### config.mk
export PLATFORM = ihp-sg13g2
export DESIGN_NAME = main_control_fsm
export DESIGN_NICKNAME = d
export VERILOG_FILES = /design/src/rtl/main_control_fsm.sv
export SDC_FILE = /design/constraint.sdc
export NUM_CORES = 1
export LEC_CHECK = 0
export ABC_CLOCK_PERIOD_IN_PS = 900
export BUFFER_PORTS_ARGS = -buffer_cell sg13g2_buf_2
export CAP_MARGIN = 0
export CELL_PAD_IN_SITES_DETAIL_PLACEMENT = 0
export CELL_PAD_IN_SITES_GLOBAL_PLACEMENT = 1
export CORE_AREA = 18 18 81 84
export DETAILED_ROUTE_END_ITERATION = 10
export DIE_AREA = 0 0 99 102
export PLACE_DENSITY_LB_ADDON = 0.3
export SLEW_MARGIN = 20
export SYNTH_ARGS = -nofsm -noshare
export SYNTH_HDL_FRONTEND = slang
export SYNTH_SLANG_ARGS = --single-unit
### constraint.sdc
create_clock -name clock -period 0.9 [get_ports clock]
set_input_delay 0.225 -clock clock [delete_from_list [all_inputs] [get_ports clock]]
set_output_delay 0.225 -clock clock [all_outputs]
set_load 0.05 [all_outputs]
### src/rtl/main_control_fsm.sv
// Multicycle main control unit: decodes the IR opcode and sequences
// fetch/decode/execute/memory/writeback, driving all datapath enables.
module main_control_fsm (
  input  logic       clock,
  input  logic       reset,
  input  logic [5:0] opcode,
  input  logic       mem_ready,
  output logic       PCWrite,
  output logic       PCWriteCond,
  output logic       IorD,
  output logic       MemRead,
  output logic       MemWrite,
  output logic       IRWrite,
  output logic       MemtoReg,
  output logic       RegDst,
  output logic       RegWrite,
  output logic       ALUSrcA,
  output logic [1:0] ALUSrcB,
  output logic [1:0] ALUOp,
  output logic [1:0] PCSource,
  output logic       illegal,
  output logic [3:0] state
);

  localparam logic [5:0] OP_RTYPE = 6'b000000;
  localparam logic [5:0] OP_LW    = 6'b100011;
  localparam logic [5:0] OP_SW    = 6'b101011;
  localparam logic [5:0] OP_BEQ   = 6'b000100;
  localparam logic [5:0] OP_J     = 6'b000010;
  localparam logic [5:0] OP_ADDI  = 6'b001000;

  typedef enum logic [3:0] {
    S_IDLE   = 4'd0,
    S_FETCH  = 4'd1,
    S_DECODE = 4'd2,
    S_MEMADR = 4'd3,
    S_MEMRD  = 4'd4,
    S_MEMWB  = 4'd5,
    S_MEMWR  = 4'd6,
    S_REXE   = 4'd7,
    S_RWB    = 4'd8,
    S_BEQ    = 4'd9,
    S_JMP    = 4'd10,
    S_AEXE   = 4'd11,
    S_AWB    = 4'd12
  } state_t;

  state_t state_q, state_d;

  always_ff @(posedge clock or posedge reset) begin
    if (reset) state_q <= S_IDLE;
    else       state_q <= state_d;
  end

  assign state = state_q;

  always_comb begin
    state_d     = S_IDLE;
    PCWrite     = 1'b0;
    PCWriteCond = 1'b0;
    IorD        = 1'b0;
    MemRead     = 1'b0;
    MemWrite    = 1'b0;
    IRWrite     = 1'b0;
    MemtoReg    = 1'b0;
    RegDst      = 1'b0;
    RegWrite    = 1'b0;
    ALUSrcA     = 1'b0;
    ALUSrcB     = 2'b00;
    ALUOp       = 2'b00;
    PCSource    = 2'b00;
    illegal     = 1'b0;
    case (state_q)
      S_IDLE: state_d = S_FETCH;
      S_FETCH: begin
        // PC step and IR load only commit on the cycle memory delivers the word
        MemRead = 1'b1;
        ALUSrcB = 2'b01;
        IRWrite = mem_ready;
        PCWrite = mem_ready;
        state_d = mem_ready ? S_DECODE : S_FETCH;
      end
      S_DECODE: begin
        ALUSrcB = 2'b10;
        case (opcode)
          OP_LW, OP_SW: state_d = S_MEMADR;
          OP_RTYPE:     state_d = S_REXE;
          OP_BEQ:       state_d = S_BEQ;
          OP_J:         state_d = S_JMP;
          OP_ADDI:      state_d = S_AEXE;
          default: begin
            illegal = 1'b1;
            state_d = S_FETCH;
          end
        endcase
      end
      S_MEMADR: begin
        ALUSrcA = 1'b1;
        ALUSrcB = 2'b10;
        if (opcode == OP_SW)      state_d = S_MEMWR;
        else if (opcode == OP_LW) state_d = S_MEMRD;
        else                      state_d = S_FETCH;
      end
      S_MEMRD: begin
        MemRead = 1'b1;
        IorD    = 1'b1;
        state_d = mem_ready ? S_MEMWB : S_MEMRD;
      end
      S_MEMWB: begin
        RegWrite = 1'b1;
        MemtoReg = 1'b1;
        state_d  = S_FETCH;
      end
      S_MEMWR: begin
        MemWrite = 1'b1;
        IorD     = 1'b1;
        state_d  = mem_ready ? S_FETCH : S_MEMWR;
      end
      S_REXE: begin
        ALUSrcA = 1'b1;
        ALUOp   = 2'b10;
        state_d = S_RWB;
      end
      S_RWB: begin
        RegWrite = 1'b1;
        RegDst   = 1'b1;
        state_d  = S_FETCH;
      end
      S_BEQ: begin
        ALUSrcA     = 1'b1;
        ALUOp       = 2'b01;
        PCWriteCond = 1'b1;
        PCSource    = 2'b01;
        state_d     = S_FETCH;
      end
      S_JMP: begin
        PCWrite  = 1'b1;
        PCSource = 2'b10;
        state_d  = S_FETCH;
      end
      S_AEXE: begin
        ALUSrcA = 1'b1;
        ALUSrcB = 2'b10;
        state_d = S_AWB;
      end
      S_AWB: begin
        RegWrite = 1'b1;
        state_d  = S_FETCH;
      end
      default: state_d = S_IDLE;
    endcase
  end

endmodule

==> impl_metrics.tcl, run 1 <==
set metrics [dict create \
    status "finished with violations" \
    violations "negative setup slack" \
    holdWs_ns 0.353 \
    initialDrtViolationCount 39 \
    worst_ep_required_time_ns 0.67 \
    synth_area_per_cell_um2 12.3 \
    cp-start-kind "flop" \
    wl_um 3050 \
    antenna_cells 0 \
    power_leakage_uw 0.148 \
    synth_seq_area_share_pct 19.3 \
    initial_core_util_pct 25.4 \
    drc_errors 0 \
    maxSlewHeadroom_pct 95.0 \
    clock_path_buffers 2 \
    via_per_inst 5.04 \
    die_h_um 102 \
    ctsRootBufferMaster "buf_2" \
    num_rows 17 \
    finalClockSkew_ns 0.00464 \
    tightestPinTransition_ns 0.125 \
    hold_viol 0 \
    fin_area_um2 2000 \
    postSynthCellCount 83 \
    cts_buffers 3 \
    fin_cells 162 \
    maxSlewViolCount 0 \
    multi_input_area_um2 777 \
    drive_above_1_share_pct 54.9 \
    worst_slack_ns -0.152 \
    path_class "reg -> out" \
    first_pass_iters 4 \
    antenna_found_initial 0 \
    routedWlPerCell_um 18.9 \
    syn_area_um2 1020 \
    hold_buffers 0 \
    numPortBuffers 29 \
    gp_congestion 0.485 \
    drtAntennaViolNets 0 \
    mostFrequentLayoutCells "32 x buf_2, 32 x buf_1, 18 x buf_8" \
    vias 816 \
    dp_hpwl_um 2490 \
    cp.arrival_ns 0.83 \
    htreeDepth 1 \
    endpoint_kind "output port" \
    coreArea_um2 4010 \
    final_nets 173 \
    powerDensity_nw_per_um2 1180 \
    ys_warn_count 1 \
    clock_latency_ns 0.13 \
    max_freq_mhz 950 \
    min_period_over_period_pct 117 \
    cts_sinks 4 \
    placed_cell_area_um2 1580 \
    area_growth_syn_to_layout_pct 96.6 \
    synthDistinctLibCells 29 \
    drv_cap 0 \
    rsz0062_at_grt "true" \
    largest_reg_flops 4 \
    grt_max_degree 9 \
    seqCellArea_um2 203 \
    grt_pass1_wl_um 5300 \
    ys_seq_elements 4 \
    clkSlewWorstSetupHoldPaths_ns 0.03 \
    gr-usage-all-layers_pct 4.52 \
    grt-ovfl-total 0 \
    peakVddDrop_mv 8.84 \
    finalSetupViolCount 19 \
    dp_cells 147 \
    drv_fanout 0 \
    cts_tree "built" \
    tns_ns -1.93 \
    grt_pass1_vias 868 \
    period_minus_slack_ns 1.05 \
    pin_count 30 \
    hp-class "in -> async" \
    fillers 233 \
    syn-num-nets 92 \
    die-area_um2 10100 \
    die-width_um 99 \
    critPathMaxFanout 5 \
    nWellTaps 0 \
]
[repair_timing]
action | in CTS | in global routing
hold endpoints to repair | 0 | 0
pin swaps | 5 | 14
setup endpoints to repair | 18 | 21
gates resized for setup | 37 | 15
setup buffers | 9 | 5
[final timing paths]
kind | cells after the start | start | end | slack, ns
worst max-delay path | 5 | state[3] | PCWrite | -0.15
worst min-delay path | 2 | reset | state[2] | 0.35
worst max register to register | 6 | state[3] | state[0] | -0.03
worst min register to register | 4 | state[1] | state[3] | 0.46
max in group asynchronous | 2 | reset | state[1] | 0.52
min in group clock | 4 | opcode[3] | state[1] | 0.37
[logic make-up (layout without fill, tap and decap cells)]
group | Yosys count | in the layout | share of synthesized area [%]
AOI/OAI and AO/OA | 15 | 15 | 14.8
DFF | 4 | 4 | 19.3
and+or+nand+nor | 51 | 51 | 51.3
buffers and inverters | 11 | 90 | 11.8
xor gates and xnor gates | 2 | 2 | 2.85
[metal layers]
metal	global-route usage, %	part of all wire (%)	routed length, µm
Metal2	13.0	63	1910
Metal4	0	0.16	5
Metal3	5.80	37	1130
Metal5	0	0.33	10
[synth_stat cells (all sizes together)]
library cell / number / area (µm²)
a21oi: 3 / 27.2
a221oi: 2 / 29.0
a22oi: 2 / 21.7
and2: 3 / 27.2
buf: 6 / 90.7
dfrbpq: 4 / 196
inv: 5 / 29.0
nand2: 3 / 25.4
nand2b: 6 / 76.2
nand3: 5 / 45.4
nand3b: 2 / 25.4
nand4: 2 / 21.8
nor2: 12 / 102
nor2b: 7 / 70.8
nor3: 7 / 78.0
nor4: 2 / 32.7
o21ai: 8 / 72.6
or2: 2 / 18.1
xnor2: 1 / 14.5
xor2: 1 / 14.5
[power by group]
part	switching, µW	internal (µW)
logic	960	907
clock network	42.4	64.9
registers	60.6	330
[metrics by stage]
stage                     setup slack (ns)  utilization (%)  power, µW
after global routing                -0.202             49.9       2500
after floorplan                     -0.379                -       1390
after global placement             -0.0992             39.3       1760
after CTS                           -0.144             47.6       2230
after detailed placement            -0.133             39.3       1760
final                               -0.152             49.9       2370
[final cells by class]
| class | count | area share, % |
|---|---|---|
| timing repair buffer | 82 | 48.1 |
| sequential | 4 | 10.2 |
| inverter | 5 | 1.54 |
| multi-input combinational | 68 | 38.8 |
| clock buffer | 3 | 1.36 |
[worst max-delay path, stage by stage, from the launching register on]
cell	delay [ns]
dfrbpq_2	0.21
nor2_2	0.07
nor2b_2	0.12
and2_2	0.12
or2_2	0.09
buf_8	0.08
Note: power is estimated with default switching activity, not from simulation.
==> inputs of run 2 (changes only) <==
Settings changed: SKIP_LAST_GASP set to 1.
==> impl_metrics.tcl, run 2 (synthesized netlist as in run 1, its figures left out) <==
set metrics [dict create \
    final_nets 173 \
    cts_buffers 3 \
    finalSetupViolCount 19 \
    drv_cap 0 \
    powerDensity_nw_per_um2 1190 \
    peakVddDrop_mv 8.77 \
    finalClockSkew_ns 0.00455 \
    worst_slack_ns -0.142 \
    drtAntennaViolNets 0 \
    drive_above_1_share_pct 51.9 \
    area_growth_syn_to_layout_pct 93.8 \
    gp_congestion 0.485 \
    initial_core_util_pct 25.4 \
    wl_um 3040 \
    nWellTaps 0 \
    fillers 238 \
    via_per_inst 5.09 \
    ctsRootBufferMaster "buf_2" \
    grt_pass1_vias 869 \
    critPathMaxFanout 5 \
    cts_sinks 4 \
    clock_path_buffers 2 \
    period_minus_slack_ns 1.04 \
    grt-ovfl-total 0 \
    path_class "reg -> out" \
    status "finished with violations" \
    drv_fanout 0 \
    layout_commonest_cell "buf_1" \
    crit_chain "nand2b_2, buf_1, inv_2, a21oi_2, nor2_2, buf_8" \
    num_rows 17 \
    grt_max_degree 9 \
    crit_slowest_cell "dfrbpq_2" \
    initialDrtViolationCount 33 \
    holdWs_ns 0.352 \
    max_freq_mhz 960 \
    largest_reg_flops 4 \
    min_period_over_period_pct 116 \
    gr-usage-all-layers_pct 4.51 \
    violations "negative setup slack" \
    worst_ep_required_time_ns 0.67 \
    hp-class "in -> async" \
    pin_count 30 \
    endpoint_kind "output port" \
    tightestPinTransition_ns 0.125 \
    cts_tree "built" \
    maxSlewHeadroom_pct 95.0 \
    rsz0062_at_grt "true" \
    cp-start-kind "flop" \
    hold_buffers 0 \
    critPathMaxStageDelay_ns 0.20 \
    power_leakage_uw 0.149 \
    grt_pass1_wl_um 5280 \
    first_pass_iters 4 \
    hold_viol 0 \
    htreeDepth 1 \
    antenna_found_initial 0 \
    routedWlPerCell_um 18.8 \
    clkSlewWorstSetupHoldPaths_ns 0.03 \
    dp_slack_ns -0.133 \
    placed_cell_area_um2 1580 \
    die_h_um 102 \
    coreArea_um2 4010 \
    dp_hpwl_um 2490 \
    numPortBuffers 29 \
    clock_latency_ns 0.13 \
    maxSlewViolCount 0 \
    drc_errors 0 \
    fin_area_um2 1970 \
    vias 825 \
    die-area_um2 10100 \
    die-width_um 99 \
    antenna_cells 0 \
    mostFrequentLayoutCells "36 x buf_1, 29 x buf_2, 17 x buf_8" \
    cp.arrival_ns 0.82 \
]
run 2: timing repair:
action                                  CTS  global route
resized for setup                        36             9
endpoints found under the hold margin     0             0
pin swaps                                 5            11
setup buffers                             9             5
endpoints found under the setup margin   18            21
run 2: critical path: cells and delay by family, from the launching register on:
family	cells	cell delay [ns]
AND/OR/NAND/NOR	2	0.21
flip-flops	1	0.20
buffers and inverters	3	0.22
AO/OA/AOI/OAI	1	0.05
run 2: final timing paths:
check,start,endpoint,slack (ns),cells past startpoint
worst max-delay path,state[3],RegWrite,-0.14,6
worst min-delay path,reset,state[2],0.35,2
worst max register to register,state[3],state[0],-0.02,6
worst min register to register,state[1],state[3],0.46,4
max in group asynchronous,reset,state[1],0.52,2
min in group clock,opcode[3],state[1],0.37,4
run 2: through the flow:
step                      power (µW)  cells  setup TNS, ns  utilization, %
after floorplan                 1390     83          -2.00               -
after global placement          1760    147         -0.163            39.3
after detailed placement        1760    147         -0.283            39.3
after CTS                       2230    159          -1.80            47.4
after global routing            2470    162          -2.90            49.2
final                           2340    162          -1.85            49.2
run 2: cell type report:
type                            instances  area, µm²  area share (%)
Multi-Input combinational cell         68        769            39.0
Inverter                                5       30.8            1.56
Sequential cell                         4        203            10.3
Clock buffer                            3       27.2            1.38
Timing Repair Buffer                   82        942            47.7
run 2: layer usage:
metal   wire length [µm]  GRT usage, %  vias to the layer above
Metal2              1880          13.0                      362
Metal5                10             0                        -
Metal4                38             0                        2
Metal3              1120          5.80                       15
Metal1                 -             -                      446
run 2: where the power goes:
| group | switching (µW) | internal (µW) |
|---|---|---|
| Combinational | 962 | 889 |
| Clock | 42.3 | 64.9 |
| Sequential | 53.6 | 330 |
| Total | 1060 | 1280 |
==> inputs of run 3 (changes only) <==
Settings changed: PLACE_DENSITY set to 0.65, PLACE_DENSITY_LB_ADDON 0.3 to unset.
==> impl_metrics.tcl, run 3 (synthesized netlist as in run 1, its figures left out) <==
set metrics [dict create \
    gr-usage-all-layers_pct 4.52 \
    switchingPower_uw 1040 \
    seq_power_share_pct 17.4 \
    hold_buffers 0 \
    coreArea_um2 4010 \
    vias 758 \
    worst_ep_required_time_ns 0.67 \
    rr_startpoint "state[3]" \
    antenna_found_initial 0 \
    status "finished with violations" \
    clkSlewWorstSetupHoldPaths_ns 0.03 \
    max_freq_mhz 949 \
    hp-class "in -> async" \
    clock_path_buffers 2 \
    drv_fanout 0 \
    via_per_inst 4.92 \
    drc_errors 0 \
    fillers 250 \
    violations "negative setup slack" \
    rsz0062_at_grt "true" \
    p_int_uw 1200 \
    final_nets 165 \
    cts_tree "built" \
    crit_start "state[3]" \
    nWellTaps 0 \
    maxSlewHeadroom_pct 94.8 \
    fin_cells 154 \
    area_growth_syn_to_layout_pct 87.5 \
    pwr-share-clk_pct 4.8 \
    die-width_um 99 \
    min_period_over_period_pct 117 \
    path_class "reg -> out" \
    antenna_cells 0 \
    initialDrtViolationCount 42 \
    power_leakage_uw 0.149 \
    endpoint_kind "output port" \
    drive_above_1_share_pct 53.9 \
    holdWs_ns 0.350 \
    grt_pass1_wl_um 5200 \
    finalClockSkew_ns 0.00467 \
    hold_viol 0 \
    drv_cap 0 \
    drtAntennaViolNets 0 \
    numPortBuffers 29 \
    grt_pass1_vias 846 \
    swShare_pct 46.3 \
    dp_hpwl_um 2540 \
    peakVddDrop_mv 4.19 \
    wl_um 3010 \
    ctsRootBufferMaster "buf_2" \
    cts_buffers 3 \
    maxSlewViolCount 0 \
    seqCellArea_um2 203 \
    cp.arrival_ns 0.83 \
    p_comb_share_pct 77.7 \
    tightestPinTransition_ns 0.130 \
    powerDensity_nw_per_um2 1170 \
    initial_core_util_pct 25.4 \
    critPathMaxFanout 6 \
    finalPower_uw 2240 \
    clock_latency_ns 0.14 \
    die-area_um2 10100 \
    cp-start-kind "flop" \
    routedWlPerCell_um 19.5 \
    die_h_um 102 \
    gp_congestion 0.485 \
    pin_count 30 \
    worst_slack_ns -0.153 \
    first_pass_iters 4 \
    grt-ovfl-total 0 \
    mostFrequentLayoutCells "29 x buf_2, 29 x buf_1, 17 x buf_8" \
    dp_cells 144 \
    finalSetupViolCount 19 \
    grt_max_degree 9 \
    largest_reg_flops 4 \
    period_minus_slack_ns 1.05 \
    htreeDepth 1 \
    multi_input_area_um2 771 \
    num_rows 17 \
    dp_slack_ns -0.124 \
    cts_sinks 4 \
]
run 3: path summary, 6_finish.rpt:
check                           cells after the start  endpoint  slack (ns)
worst max-delay path                                5   PCWrite       -0.15
worst min-delay path                                2  state[0]        0.35
worst max register to register                      6  state[0]       -0.04
worst min register to register                      3  state[3]        0.42
max in group asynchronous                           2  state[1]        0.52
min in group clock                                  4  state[1]        0.36
run 3: power groups by stage:
stage / registers (µW) / logic (µW) / clock network [µW]
2_1_floorplan: 470 / 920 / 0
3_3_place_gp: 391 / 1350 / 0
3_5_place_dp: 391 / 1360 / 0
4_1_cts: 390 / 1630 / 104
5_1_grt: 399 / 1860 / 125
6_report: 390 / 1740 / 108
run 3: metal layers:
metal	wire (µm)	vias to the layer above	track usage, %
Metal1	-	430	-
Metal2	1890	324	13.0
Metal3	1100	4	5.83
Metal4	18	0	0
Metal5	0	-	0
run 3: worst max-delay path, cell delays in order (launching register included):
cell	delay (ns)
dfrbpq_2	0.21
nor2_2	0.06
nor2b_2	0.11
and2_2	0.12
or2_2	0.09
buf_8	0.08
run 3: repair_timing:
item                                    in CTS  in global routing
endpoints found under the setup margin      18                 21
pin swaps                                    6                  2
endpoints found under the hold margin        0                  0
setup buffers                                7                  2
resized for setup                           34                 12
run 3: layout make-up:
cell class,count,area share [%]
Timing Repair Buffer,74,45.9
Sequential cell,4,10.6
Multi-Input combinational cell,68,40.4
Inverter,5,1.62
Clock buffer,3,1.43
run 3: stage by stage:
stage | util [%] | TNS (ns) | instance area, µm²
detailed placement | 38.9 | -0.271 | 1560
global placement | 38.9 | -0.184 | 1560
global route | 47.6 | -2.99 | 1910
finish | 47.6 | -1.83 | 1910
CTS | 45.5 | -1.80 | 1820
floorplan | - | -2.00 | 1130
